## src/rtl/pipeline_writeback_if.sv

```systemverilog
// Memory-stage to writeback handshake: one retiring instruction per accepted beat.
// Valid/ready: a beat transfers on a rising edge where mem_valid_i and mem_ready_o are both high.
interface pipeline_writeback_if;
  logic        mem_valid_i;
  logic        mem_ready_o;
  logic [6:0]  opcode_i;
  logic [2:0]  funct3_i;
  logic [4:0]  rd_i;
  logic [31:0] alu_result_i;
  logic [31:0] pc_plus4_i;
  logic [31:0] offset_i;

  modport master (
    output mem_valid_i, opcode_i, funct3_i, rd_i, alu_result_i, pc_plus4_i, offset_i,
    input  mem_ready_o
  );

  modport slave (
    input  mem_valid_i, opcode_i, funct3_i, rd_i, alu_result_i, pc_plus4_i, offset_i,
    output mem_ready_o
  );
endinterface

```

## src/rtl/pipeline_writeback.sv

```systemverilog
// WB stage of the RV32I pipeline: selects the architectural result, extracts load data,
// drives the register-file write port, counts retirements and flags faulting loads.
module pipeline_writeback (
  input  logic                  clk_i,
  input  logic                  rst_i,
  pipeline_writeback_if.slave   mem_if,
  input  logic                  dmem_rsp_valid_i,
  input  logic [31:0]           dmem_rdata_i,
  output logic [4:0]            write_addr_reg_o,
  output logic [31:0]           write_data_reg_o,
  output logic                  reg_write_o,
  output logic                  retire_o,
  output logic                  load_fault_o,
  output logic [63:0]           instret_o,
  output logic                  dbg_state_o
);

  typedef enum logic {IDLE = 1'b0, WAIT_LOAD = 1'b1} state_t;

  localparam logic [6:0] OPC_LUI    = 7'b0110111;
  localparam logic [6:0] OPC_AUIPC  = 7'b0010111;
  localparam logic [6:0] OPC_OP     = 7'b0110011;
  localparam logic [6:0] OPC_OP_IMM = 7'b0010011;
  localparam logic [6:0] OPC_JAL    = 7'b1101111;
  localparam logic [6:0] OPC_JALR   = 7'b1100111;
  localparam logic [6:0] OPC_LOAD   = 7'b0000011;

  state_t      r_state, w_state_next;
  logic [4:0]  r_ld_rd;
  logic [2:0]  r_ld_f3;
  logic [1:0]  r_ld_addr;
  logic [4:0]  r_wr_addr, w_wr_addr_next;
  logic [31:0] r_wr_data, w_wr_data_next;
  logic        r_reg_write, w_reg_write_next;
  logic        r_retire, w_retire_next;
  logic        r_fault, w_fault_next;
  logic [63:0] r_instret;

  logic        w_accept;
  logic        w_is_load;
  logic        w_ld_bad;
  logic [7:0]  w_byte;
  logic [15:0] w_half;
  logic [31:0] w_ld_data;

  assign mem_if.mem_ready_o = (r_state == IDLE);
  assign w_accept  = mem_if.mem_valid_i & mem_if.mem_ready_o;
  assign w_is_load = (mem_if.opcode_i == OPC_LOAD);

  // Illegal widths first, then alignment of the legal halfword/word loads.
  always_comb begin
    w_ld_bad = 1'b0;
    case (mem_if.funct3_i)
      3'b011, 3'b110, 3'b111: w_ld_bad = 1'b1;
      3'b001, 3'b101:         w_ld_bad = mem_if.alu_result_i[0];
      3'b010:                 w_ld_bad = (mem_if.alu_result_i[1:0] != 2'b00);
      default:                w_ld_bad = 1'b0;
    endcase
  end

  always_comb begin
    w_byte = dmem_rdata_i[7:0];
    case (r_ld_addr)
      2'd0:    w_byte = dmem_rdata_i[7:0];
      2'd1:    w_byte = dmem_rdata_i[15:8];
      2'd2:    w_byte = dmem_rdata_i[23:16];
      default: w_byte = dmem_rdata_i[31:24];
    endcase
    w_half = r_ld_addr[1] ? dmem_rdata_i[31:16] : dmem_rdata_i[15:0];
    case (r_ld_f3)
      3'b000:  w_ld_data = {{24{w_byte[7]}}, w_byte};
      3'b100:  w_ld_data = {24'd0, w_byte};
      3'b001:  w_ld_data = {{16{w_half[15]}}, w_half};
      3'b101:  w_ld_data = {16'd0, w_half};
      default: w_ld_data = dmem_rdata_i;
    endcase
  end

  always_comb begin
    w_state_next     = r_state;
    w_wr_addr_next   = r_wr_addr;
    w_wr_data_next   = r_wr_data;
    w_reg_write_next = 1'b0;
    w_retire_next    = 1'b0;
    w_fault_next     = 1'b0;
    case (r_state)
      IDLE: begin
        if (w_accept) begin
          if (w_is_load) begin
            if (w_ld_bad) w_fault_next = 1'b1;
            else          w_state_next = WAIT_LOAD;
          end else begin
            w_retire_next = 1'b1;
            case (mem_if.opcode_i)
              OPC_LUI: begin
                w_wr_addr_next   = mem_if.rd_i;
                w_wr_data_next   = mem_if.offset_i;
                w_reg_write_next = (mem_if.rd_i != 5'd0);
              end
              OPC_AUIPC, OPC_OP, OPC_OP_IMM: begin
                w_wr_addr_next   = mem_if.rd_i;
                w_wr_data_next   = mem_if.alu_result_i;
                w_reg_write_next = (mem_if.rd_i != 5'd0);
              end
              OPC_JAL, OPC_JALR: begin
                w_wr_addr_next   = mem_if.rd_i;
                w_wr_data_next   = mem_if.pc_plus4_i;
                w_reg_write_next = (mem_if.rd_i != 5'd0);
              end
              default: ;
            endcase
          end
        end
      end
      WAIT_LOAD: begin
        if (dmem_rsp_valid_i) begin
          w_state_next     = IDLE;
          w_wr_addr_next   = r_ld_rd;
          w_wr_data_next   = w_ld_data;
          w_reg_write_next = (r_ld_rd != 5'd0);
          w_retire_next    = 1'b1;
        end
      end
      default: w_state_next = IDLE;
    endcase
  end

  always_ff @(posedge clk_i or posedge rst_i) begin
    if (rst_i) begin
      r_state     <= IDLE;
      r_wr_addr   <= 5'd0;
      r_wr_data   <= 32'd0;
      r_reg_write <= 1'b0;
      r_retire    <= 1'b0;
      r_fault     <= 1'b0;
      r_ld_rd     <= 5'd0;
      r_ld_f3     <= 3'd0;
      r_ld_addr   <= 2'd0;
    end else begin
      r_state     <= w_state_next;
      r_wr_addr   <= w_wr_addr_next;
      r_wr_data   <= w_wr_data_next;
      r_reg_write <= w_reg_write_next;
      r_retire    <= w_retire_next;
      r_fault     <= w_fault_next;
      if (w_accept && w_is_load) begin
        r_ld_rd   <= mem_if.rd_i;
        r_ld_f3   <= mem_if.funct3_i;
        r_ld_addr <= mem_if.alu_result_i[1:0];
      end
    end
  end

  // Counter advances on the same edge that raises retire_o.
  always_ff @(posedge clk_i or posedge rst_i) begin
    if (rst_i)              r_instret <= 64'd0;
    else if (w_retire_next) r_instret <= r_instret + 64'd1;
  end

  assign write_addr_reg_o = r_wr_addr;
  assign write_data_reg_o = r_wr_data;
  assign reg_write_o      = r_reg_write;
  assign retire_o         = r_retire;
  assign load_fault_o     = r_fault;
  assign instret_o        = r_instret;
  assign dbg_state_o      = r_state;

endmodule

```

## src/flat_wrapper.sv

```systemverilog
// flat-port wrapper written by rule: the top's interface ports become plain ports
module pipeline_writeback_flat 
  (clk_i, rst_i, dmem_rsp_valid_i, dmem_rdata_i, write_addr_reg_o, write_data_reg_o, reg_write_o, retire_o, load_fault_o, instret_o, dbg_state_o, mem_if_mem_valid_i, mem_if_opcode_i, mem_if_funct3_i, mem_if_rd_i, mem_if_alu_result_i, mem_if_pc_plus4_i, mem_if_offset_i, mem_if_mem_ready_o);
  pipeline_writeback_if mem_if_i ();
  input  logic clk_i;
  input  logic rst_i;
  input  logic dmem_rsp_valid_i;
  input  logic [31:0] dmem_rdata_i;
  output logic [4:0] write_addr_reg_o;
  output logic [31:0] write_data_reg_o;
  output logic reg_write_o;
  output logic retire_o;
  output logic load_fault_o;
  output logic [63:0] instret_o;
  output logic dbg_state_o;
  input wire logic [$bits(mem_if_i.mem_valid_i)-1:0] mem_if_mem_valid_i;
  input wire logic [$bits(mem_if_i.opcode_i)-1:0] mem_if_opcode_i;
  input wire logic [$bits(mem_if_i.funct3_i)-1:0] mem_if_funct3_i;
  input wire logic [$bits(mem_if_i.rd_i)-1:0] mem_if_rd_i;
  input wire logic [$bits(mem_if_i.alu_result_i)-1:0] mem_if_alu_result_i;
  input wire logic [$bits(mem_if_i.pc_plus4_i)-1:0] mem_if_pc_plus4_i;
  input wire logic [$bits(mem_if_i.offset_i)-1:0] mem_if_offset_i;
  output wire logic [$bits(mem_if_i.mem_ready_o)-1:0] mem_if_mem_ready_o;
  assign mem_if_i.mem_valid_i = mem_if_mem_valid_i;
  assign mem_if_i.opcode_i = mem_if_opcode_i;
  assign mem_if_i.funct3_i = mem_if_funct3_i;
  assign mem_if_i.rd_i = mem_if_rd_i;
  assign mem_if_i.alu_result_i = mem_if_alu_result_i;
  assign mem_if_i.pc_plus4_i = mem_if_pc_plus4_i;
  assign mem_if_i.offset_i = mem_if_offset_i;
  assign mem_if_mem_ready_o = mem_if_i.mem_ready_o;
  pipeline_writeback u_core (.clk_i(clk_i), .rst_i(rst_i), .mem_if(mem_if_i), .dmem_rsp_valid_i(dmem_rsp_valid_i), .dmem_rdata_i(dmem_rdata_i), .write_addr_reg_o(write_addr_reg_o), .write_data_reg_o(write_data_reg_o), .reg_write_o(reg_write_o), .retire_o(retire_o), .load_fault_o(load_fault_o), .instret_o(instret_o), .dbg_state_o(dbg_state_o));
endmodule
```

## config.mk

```make
export PLATFORM = ihp-sg13g2
export DESIGN_NAME = pipeline_writeback_flat
export DESIGN_NICKNAME = d
export VERILOG_FILES = /design/src/rtl/pipeline_writeback_if.sv /design/src/rtl/pipeline_writeback.sv /design/src/flat_wrapper.sv
export SDC_FILE = /design/constraint.sdc
export NUM_CORES = 1
export LEC_CHECK = 0
export ABC_AREA = 0
export BUFFER_PORTS_ARGS = -buffer_cell sg13g2_buf_2
export CORE_MARGIN = 35
export CORE_UTILIZATION = 52
export CTS_CLUSTER_SIZE = 4
export DETAILED_ROUTE_END_ITERATION = 12
export PLACE_DENSITY = 0.9
export SETUP_SLACK_MARGIN = 0.05
export SYNTH_ARGS = -nofsm -noshare
export SYNTH_HDL_FRONTEND = slang
export SYNTH_SLANG_ARGS = --single-unit
```

## constraint.sdc

```tcl
create_clock -name clk_i -period 3.2 [get_ports clk_i]
set_input_delay 0.16 -clock clk_i [delete_from_list [all_inputs] [get_ports clk_i]]
set_output_delay 0.16 -clock clk_i [all_outputs]
set_load 0.005 [all_outputs]
```

==> reports/qor.csv, run 1 <==
metric,value,unit
worstPathRequired,3.43,ns
syn-num-nets,806,
setup_slack,1.238,ns
post_drt_wl_per_cell,36.18,um
holdWs,0.01754,ns
grt_pass1_wl,50340,um
dp_slack,1.260,ns
synth_cells,659,
antenna_cells,0,
critPathKind,flop to flop,
avgSynthCellArea,18.47,um2
final_cell_count_no_fill,1000,
cp_cell_sequence,nand4_1 > nor3_2 > nand4_1 > buf_1 > nor4_2 > xor2_1,
grt_setup_unrepaired,no,
grt-ovfl-total,0,
hold_path.class,input port to flop,
dpl-instance-area,14330,um2
rows,39,
cpMaxStageDelayCell,nand4_1,
route.metal4.wl,1829,um
drc,0,
finalMaxSlewViolations,0,
cts_max_path_buffers,3,
maxCapViolCount,0,
drt_pass1_iterations,4,
grtUsageTotal,0.09266,
synth_largest_area_cell,dfrbpq_1,
grt_pass1_vias,6415,
synth_warnings,1,
synth_cell_types,35,
clock-sinks,115,
wirelength,36180,um
timing.final.crit_share,0.6131,
outcome,"finished, violations left",
drive_gt1_frac,0.3220,
grt_max_degree,17,
ys_seq_area_frac,0.4630,
die_area,49720,um2
netlist_area,12170,um2
initial_utilization,0.5408,
worstSkewPairLatency,0.36,ns
tns,0,ns
io_pins,253,
endpoint_kind,flop,
cp.arrival,2.19,ns
dieWidth,223.0,um
post-route-min-period,1.962,ns
ctsResizeCount,0,
tightest_slew,0.5277,ns
fin_nets,1136,
slew_headroom,0.7896,
cts_inserted_buffers,49,
h-tree-depth,5,
cts_tree,done,
path_common_cell,nand4_1,
fill_cells,972,
finClkSkew,0.008552,ns
wl_metal3,15860,um
drv_fanout,1,
setup_violations,0,
hold_violations,0,
powerDensity,306.7,nW/um2
core_area,22500,um2
route.vias.total,6443,
stdcell_area,16060,um2
tap-cell-count,0,
synth_top_area_share,0.4630,
antenna_found_initial,0,
gp_congestion,0.6341,
metal2_length,18480,um
drtAntennaViolNets,0,
port_buffers,252,
clockRootBuffer,buf_8,
synthToLayoutAreaGrowth,31.94,%
hpwl,29900,um
yosys-top-cells-area,"dfrbpq_1, mux2_1, a221oi_1",
clk_pin_slew,0.03,ns
leakage,541.3,nW
dp_cells,929,
vias_per_cell,6.443,
critical-path-max-stage-delay,0.51,ns
violations,max-fanout violations,
startpoint_type,flop,
synth-seq-cells,115,
ir_drop,13.49,mV
fmax,0.5097,GHz
die_h,223.0,um
first_iter_violations,541,
path_max_fanout,8,
metal layers:
metal | part of all wire | vias up | global-route usage
Metal5 | 0.00044 | - | 0
Metal4 | 0.051 | 5 | 0.003698
Metal3 | 0.44 | 234 | 0.1421
Metal2 | 0.51 | 2989 | 0.2347
Metal1 | - | 3215 | -
cells in the mapped netlist:
cell type    n
dfrbpq_1   115
mux2_1      59
nand3_1     53
a221oi_1    46
xnor2_1     44
buf_1       37
a22oi_1     35
and2_1      29
a21oi_1     26
nand4_1     25
nand2_1     23
inv_1       20
xor2_1      20
nand2b_1    11
nor3_1      11
nor4_2      11
and4_1      10
buf_2        9
buf_8        9
nand3b_1     9
nor2_1       8
and3_1       7
buf_4        7
nor3_2       7
o21ai_1      7
nor2b_1      4
nor4_1       4
a21o_1       3
or2_1        2
or3_1        2
or4_1        2
buf_16       1
nand2_2      1
or2_2        1
or3_2        1
report_power, final:
group	internal, mW	switching (mW)
Sequential	2.20	0.0941
Combinational	0.291	0.254
Clock	1.49	0.593
state kept, by name, indices dropped and copies added (netlist names):
signal                   cells
u_core.instret_o            64
u_core.write_data_reg_o     32
u_core.r_ld_rd               5
u_core.write_addr_reg_o      5
u_core.r_ld_f3               3
u_core.r_ld_addr             2
u_core.dbg_state_o           1
u_core.load_fault_o          1
u_core.reg_write_o           1
u_core.retire_o              1
logic make-up (layout without fill, tap and decap cells):
family / count (synthesis) / count (layout) / share of synthesized area
AOI/OAI and AO/OA: 117 / 117 / 0.1138
and+or+nand+nor: 221 / 221 / 0.1916
xor gates and xnor gates: 64 / 64 / 0.07635
muxes: 59 / 59 / 0.08798
buffers and inverters: 83 / 424 / 0.06725
DFF: 115 / 115 / 0.4630
per-stage QoR:
stage                     power [mW]  utilization
after detailed placement       2.846       0.6370
after CTS                      4.932       0.7113
after floorplan                2.533            -
after global placement         2.830       0.6370
final                          4.924       0.7135
after global routing           5.074       0.7135
worst paths after layout:
check | from | endpoint | slack [ns] | depth (start not counted)
max | u_core.instret_o[25] | u_core.instret_o[50] | 1.24 | 6
min | mem_if_rd_i[1] | u_core.r_ld_rd[1] | 0.02 | 2
max reg2reg | u_core.instret_o[25] | u_core.instret_o[50] | 1.24 | 6
min reg2reg | u_core.instret_o[63] | u_core.instret_o[63] | 0.27 | 1
max in group asynchronous | rst_i | u_core.write_data_reg_o[2] | 2.16 | 6
min in group asynchronous | rst_i | u_core.instret_o[40] | 0.04 | 2
placed cells by master (no fill, tap or decap), types with 8 or more instances in the layout:
cell	instances
xor2_1	20
nor2_1	8
inv_1	33
buf_8	33
mux2_1	59
and2_1	29
buf_1	81
nor3_1	11
buf_16	16
nand3b_1	9
nand2b_1	11
a21oi_1	26
buf_2	252
nand2_1	23
and4_1	10
nand4_1	25
nand3_1	53
dlygate4sd3_1	9
a22oi_1	35
xnor2_1	44
a221oi_1	46
nor4_2	11
dfrbpq_1	115
critical path: cells and delay by family (launching register included):
| kind | cells | cell delay (ns) |
|---|---|---|
| xor gates and xnor gates | 1 | 0.14 |
| buffers and inverters | 1 | 0.28 |
| DFF | 1 | 0.23 |
| and+or+nand+nor | 4 | 1.17 |
timing repair:
item | CTS | global route
endpoints found under the hold margin | 6 | 3
setup buffers | 0 | 0
hold buffers | 6 | 3
area by class of cell:
class / count / area, um2 / area share
Clock buffer: 49 / 1504 / 0.09368
Clock inverter: 13 / 70.76 / 0.004407
Inverter: 20 / 108.9 / 0.006780
Multi-Input combinational cell: 461 / 5717 / 0.3561
Sequential cell: 115 / 5634 / 0.3509
Timing Repair Buffer: 342 / 3021 / 0.1882
Note: power is estimated with default switching activity, not from simulation.
==> inputs of run 2 (changes only) <==
--- a/config.mk
+++ b/config.mk
@@ -8,10 +8,10 @@
 export ABC_AREA = 0
 export BUFFER_PORTS_ARGS = -buffer_cell sg13g2_buf_2
 export CORE_MARGIN = 35
-export CORE_UTILIZATION = 52
+export CORE_UTILIZATION = 47
 export CTS_CLUSTER_SIZE = 4
 export DETAILED_ROUTE_END_ITERATION = 12
-export PLACE_DENSITY = 0.9
+export PLACE_DENSITY = 0.86
 export SETUP_SLACK_MARGIN = 0.05
 export SYNTH_ARGS = -nofsm -noshare
 export SYNTH_HDL_FRONTEND = slang
==> constraint.sdc (replaced) <==
create_clock -name clk_i -period 1.62 [get_ports clk_i]
set_input_delay 0.081 -clock clk_i [delete_from_list [all_inputs] [get_ports clk_i]]
set_output_delay 0.081 -clock clk_i [all_outputs]
set_load 0.005 [all_outputs]
==> run 2 against run 1 <==
Net effect:
- the flow still finishes with violations (max-fanout violations)
- register-to-register slack lost 1.1 ns
- non-clock buffer count grew 51
- via count grew 6.2%
- sequential share of layout area shrank 1.3 points
- power grew 99%
- flip-flop and latch count is the same
- final cell count grew 5.1%
- global-route usage shrank 0.072 points
- sequential power grew 97%
- combinational power grew 110%
- clock power grew 99%
- core utilization shrank 4.3 points
- critical path type unchanged
- largest power group unchanged
==> reports/qor.csv, run 2 (same netlist as run 1, synthesis figures left out) <==
metric,value,unit
vias_per_cell,6.510,
first_iter_violations,417,
setup_slack,0.1258,ns
die_h,230.9,um
critical-path-max-stage-delay,0.22,ns
grtUsageTotal,0.09194,
dieWidth,230.9,um
cts_max_path_buffers,3,
path_max_fanout,8,
wirelength,38950,um
powerDensity,586.1,nW/um2
reg2reg_from,u_core.instret_o[34],
clk_pin_slew,0.02,ns
largest_register_ffs,64,
drv_fanout,1,
cts_tree,done,
fill_cells,1142,
cpMaxStageDelayCell,dfrbpq_1,
hold_path.class,input port to flop,
crit_family,simple AND/OR/NAND/NOR gates,
tightest_slew,0.3798,ns
hpwl,30890,um
gp_congestion,0.6028,
grt_pass1_wl,54960,um
grt-ovfl-total,0,
rows,41,
antenna_found_initial,0,
cts_inserted_buffers,49,
slew_headroom,0.8485,
fin_nets,1187,
grt_pass1_vias,6802,
tns,0,ns
final_cell_mix,"buf_2, dfrbpq_1, buf_1",
violations,max-fanout violations,
drtAntennaViolNets,0,
route.vias.total,6842,
post_drt_wl_per_cell,37.06,um
ir_drop,10.57,mV
wl_metal3,15360,um
io_pins,253,
final_common_cell,buf_2,
maxCapViolCount,0,
post-route-min-period,1.494,ns
drive_gt1_frac,0.3264,
dp_slack,0.07794,ns
clockRootBuffer,buf_8,
hold_violations,0,
drc,0,
grt_max_degree,17,
hold_start,mem_if_offset_i[2],
drt_pass1_iterations,5,
tap-cell-count,0,
die_area,53320,um2
startpoint_type,flop,
h-tree-depth,5,
leakage,661.0,nW
finalMaxSlewViolations,0,
cp_cell_sequence,and3_2 > and4_1 > nand4_1 > buf_4 > buf_2 > nor4_2 > xor2_1,
endpoint_kind,flop,
critPathKind,flop to flop,
cp_num_buf_inv,2,
fmax,0.6693,GHz
route.metal4.wl,2094,um
setup_violations,0,
core_area,24920,um2
cp.arrival,1.72,ns
antenna_cells,0,
grt_setup_unrepaired,yes,
clock-sinks,115,
synthToLayoutAreaGrowth,37.26,%
outcome,"finished, violations left",
metal2_length,21450,um
port_buffers,252,
initial_utilization,0.4883,
setup.worst_path.start,u_core.instret_o[34],
worstPathRequired,1.85,ns
worstSkewPairLatency,0.37,ns
finClkSkew,0.01627,ns
timing.final.crit_share,0.9223,
regToRegSetupSlack,0.13,ns
run 2: changes by cell type in the layout (fill, tap and decap cells not counted), moves of 2 or more:
cell / before / now
dfrbpq_1: 115 / 113
dlygate4sd3_1: 9 / 30
buf_2: 252 / 262
buf_8: 33 / 35
dfrbpq_2: 0 / 2
buf_1: 81 / 96
buf_4: 0 / 3
run 2: tightest hold or removal path, cell delays in order:
cell and delay (ns):
buf_2 0.06, nand3_1 0.03, a22oi_1 0.06, mux2_1 0.11
run 2: worst paths after layout:
check | to | cells after the start
max in group asynchronous | u_core.write_data_reg_o[14] | 5
min reg2reg | u_core.instret_o[62] | 1
max reg2reg | u_core.instret_o[60] | 7
min in group asynchronous | u_core.instret_o[15] | 3
max | u_core.instret_o[60] | 7
min | u_core.write_data_reg_o[2] | 4
run 2: per-stage QoR:
stage               power, mW  instance area, um2  hold WS (ns)  utilization  cells
detailed placement      5.631               14590        0.2731       0.5855    955
floorplan               4.989               12170        0.1548            -    659
finish                  9.790               16700       0.02631       0.6703   1051
CTS                     9.797               16530     0.0006298       0.6631   1039
global placement        5.590               14590        0.2683       0.5855    955
global route            10.10               16700      0.005446       0.6703   1051
run 2: cell type report:
cell class                 instances  area [um2]  share of cell area
multi-input combinational        461        5726              0.3428
sequential                       115        5637              0.3375
timing repair buffer             393        3654              0.2188
clock buffer                      49        1504             0.09005
inverter                          20       110.7            0.006626
clock inverter                    13       70.76            0.004236
run 2: per-layer routing:
metal / GRT usage / up-vias / share of wire
Metal5: 0 / - / 0.0011
Metal3: 0.1296 / 243 / 0.39
Metal2: 0.2408 / 3288 / 0.55
Metal1: - / 3307 / -
Metal4: 0.009978 / 4 / 0.054
run 2: power by group:
group          switching (mW)  internal, mW
clock                    1.19          2.94
combinational           0.507         0.608
sequential              0.193          4.35
total                    1.89          7.90
run 2: what timing repair did:
action,4_1_cts,5_1_grt
resized for setup,0,8
hold endpoints to repair,24,8
hold buffers,22,8
setup endpoints to repair,0,18
setup buffers,0,4
==> inputs of run 3 (changes only) <==
--- a/config.mk
+++ b/config.mk
@@ -7,10 +7,11 @@
 export LEC_CHECK = 0
 export ABC_AREA = 0
 export BUFFER_PORTS_ARGS = -buffer_cell sg13g2_buf_2
-export CORE_MARGIN = 35
+export CORE_MARGIN = 20
 export CORE_UTILIZATION = 47
 export CTS_CLUSTER_SIZE = 4
 export DETAILED_ROUTE_END_ITERATION = 12
+export MAX_ROUTING_LAYER = Metal4
 export PLACE_DENSITY = 0.86
 export SETUP_SLACK_MARGIN = 0.05
 export SYNTH_ARGS = -nofsm -noshare
==> run 3 against run 2 <==
Net effect:
- critical endpoint is now u_core.reg_write_o
- the run still ends with max-fanout violations unresolved
- count of clock-buffer cells in the layout stayed put
- global-route usage grew 6.1 points
- non-clock buffer count is 3 higher
- cell area up 0.34%
- final cell count rose by 0.29%
- maximum frequency barely moved
- highest routed layer is now Metal4
- via count down 0.89%
- setup slack hardly changed
- register-to-register slack about the same
- flip-flop and latch count did not move
- sequential power about the same
==> reports/qor.csv, run 3 (same netlist as run 1, synthesis figures left out) <==
metric,value,unit
wl_metal3,13860,um
post_drt_wl_per_cell,32.52,um
dieWidth,200.9,um
hpwl,26610,um
cts_max_path_buffers,3,
antenna_cells,0,
fill_cells,1138,
outcome,"finished, violations left",
cp_cell_sequence,inv_1 > buf_1 > nand4_1 > dlygate4sd3_1 > o21ai_1 > dlygate4sd3_1,
grt-ovfl-total,0,
cts_inserted_buffers,49,
comb_power_share,0.110,
grt_max_degree,17,
cts_tree,done,
gp_congestion,0.6762,
core_area,24850,um2
die_area,40360,um2
startpoint_type,flop,
tap-cell-count,0,
setup_violations,0,
slew_headroom,0.8572,
fin_nets,1190,
wirelength,34270,um
finClkSkew,0.01231,ns
cp.arrival,1.74,ns
synthToLayoutAreaGrowth,37.72,%
final_cell_mix,"buf_2, dfrbpq_1, buf_1",
drv_fanout,1,
finalMaxSlewViolations,0,
powerDensity,581.0,nW/um2
clockRootBuffer,buf_8,
p_sw_frac,0.1890,
clkPwrFrac,0.424,
drive_gt1_frac,0.3283,
cpMaxStageDelayCell,dlygate4sd3_1,
hold_start,mem_if_offset_i[27],
critPathKind,flop to flop,
grtUsageTotal,0.1532,
vias_per_cell,6.434,
worstPathRequired,1.87,ns
worstSkewPairLatency,0.37,ns
highest_layer,Metal4,
rows,41,
grt_pass1_vias,6782,
first_iter_violations,578,
post-route-min-period,1.494,ns
switchingPower,1.840,mW
hold_violations,0,
h-tree-depth,5,
p_seq_frac,0.467,
path_max_fanout,6,
grt_pass1_wl,49980,um
port_buffers,252,
route.vias.total,6781,
violations,max-fanout violations,
grt_setup_unrepaired,yes,
clk_pin_slew,0.03,ns
die_h,200.9,um
totalPowerFinal,9.738,mW
route.metal4.wl,1868,um
leakage,655.9,nW
timing.final.crit_share,0.9223,
internal_power,7.897,mW
drt_pass1_iterations,5,
antenna_found_initial,0,
endpoint_kind,flop,
ir_drop,9.514,mV
drc,0,
tightest_slew,0.3580,ns
io_pins,253,
hold_path.class,input port to flop,
initial_utilization,0.4898,
critical-path-max-stage-delay,0.41,ns
tns,0,ns
path_common_cell,dlygate4sd3_1,
setup.worst_path.start,u_core.dbg_state_o,
final_common_cell,buf_2,
maxCapViolCount,0,
reg2reg_from,u_core.dbg_state_o,
fmax,0.6693,GHz
drtAntennaViolNets,0,
largest_register_ffs,64,
metal2_length,18540,um
clock-sinks,115,
## run 3: layout make-up
type | instances | area (um2) | area share
Multi-Input combinational cell | 461 | 5732 | 0.3420
Sequential cell | 115 | 5637 | 0.3364
Timing Repair Buffer | 396 | 3705 | 0.2211
Clock buffer | 49 | 1504 | 0.08975
Inverter | 20 | 110.7 | 0.006604
Clock inverter | 13 | 70.76 | 0.004222
## run 3: worst max-delay path, delay by kind of cell (launching register included)
kind,cells,cell delay [ns]
buffers and inverters,4,1.05
DFF,1,0.19
AOI/OAI and AO/OA,1,0.04
and+or+nand+nor,1,0.09
## run 3: stage by stage
step	cell area, um2	util	hold slack [ns]	setup slack, ns	cells
6_report	16760	0.6745	0.01439	0.1258	1054
5_1_grt	16760	0.6745	0.003331	0.04468	1054
4_1_cts	16690	0.6718	0.0002010	0.05082	1051
3_5_place_dp	14690	0.5911	0.2674	0.1199	962
3_3_place_gp	14690	0.5911	0.2653	0.1903	962
2_1_floorplan	12170	-	0.1548	0.2859	659
## run 3: power by group through the flow
stage	logic, mW	clock network [mW]	registers, mW
floorplan	0.460	0	4.53
global placement	0.991	0	4.55
detailed placement	1.02	0	4.57
CTS	1.06	4.14	4.54
global route	1.16	4.30	4.58
finish	1.07	4.13	4.54
## run 3: metal layers
layer / vias up / track usage
Metal1: 3316 / -
Metal2: 3172 / 0.2919
Metal3: 293 / 0.1577
Metal4: 0 / 0.008863
Metal5: - / -
## run 3: repair_timing
action                                 4_1_cts  5_1_grt
setup buffers                                1        1
hold buffers                                26        2
gates resized for setup                      0       11
pin swaps                                    1        8
endpoints found under the hold margin       24        2
setup endpoints to repair                    2       17
## run 3: path summary, 6_finish.rpt
path	end	slack, ns	cells after the start
worst max-delay path	u_core.reg_write_o	0.13	6
worst min-delay path	u_core.write_data_reg_o[27]	0.01	4
worst max register to register	u_core.reg_write_o	0.13	6
worst min register to register	u_core.instret_o[51]	0.28	1
max in group asynchronous	u_core.write_data_reg_o[28]	1.13	4
min in group asynchronous	u_core.instret_o[47]	0.15	3
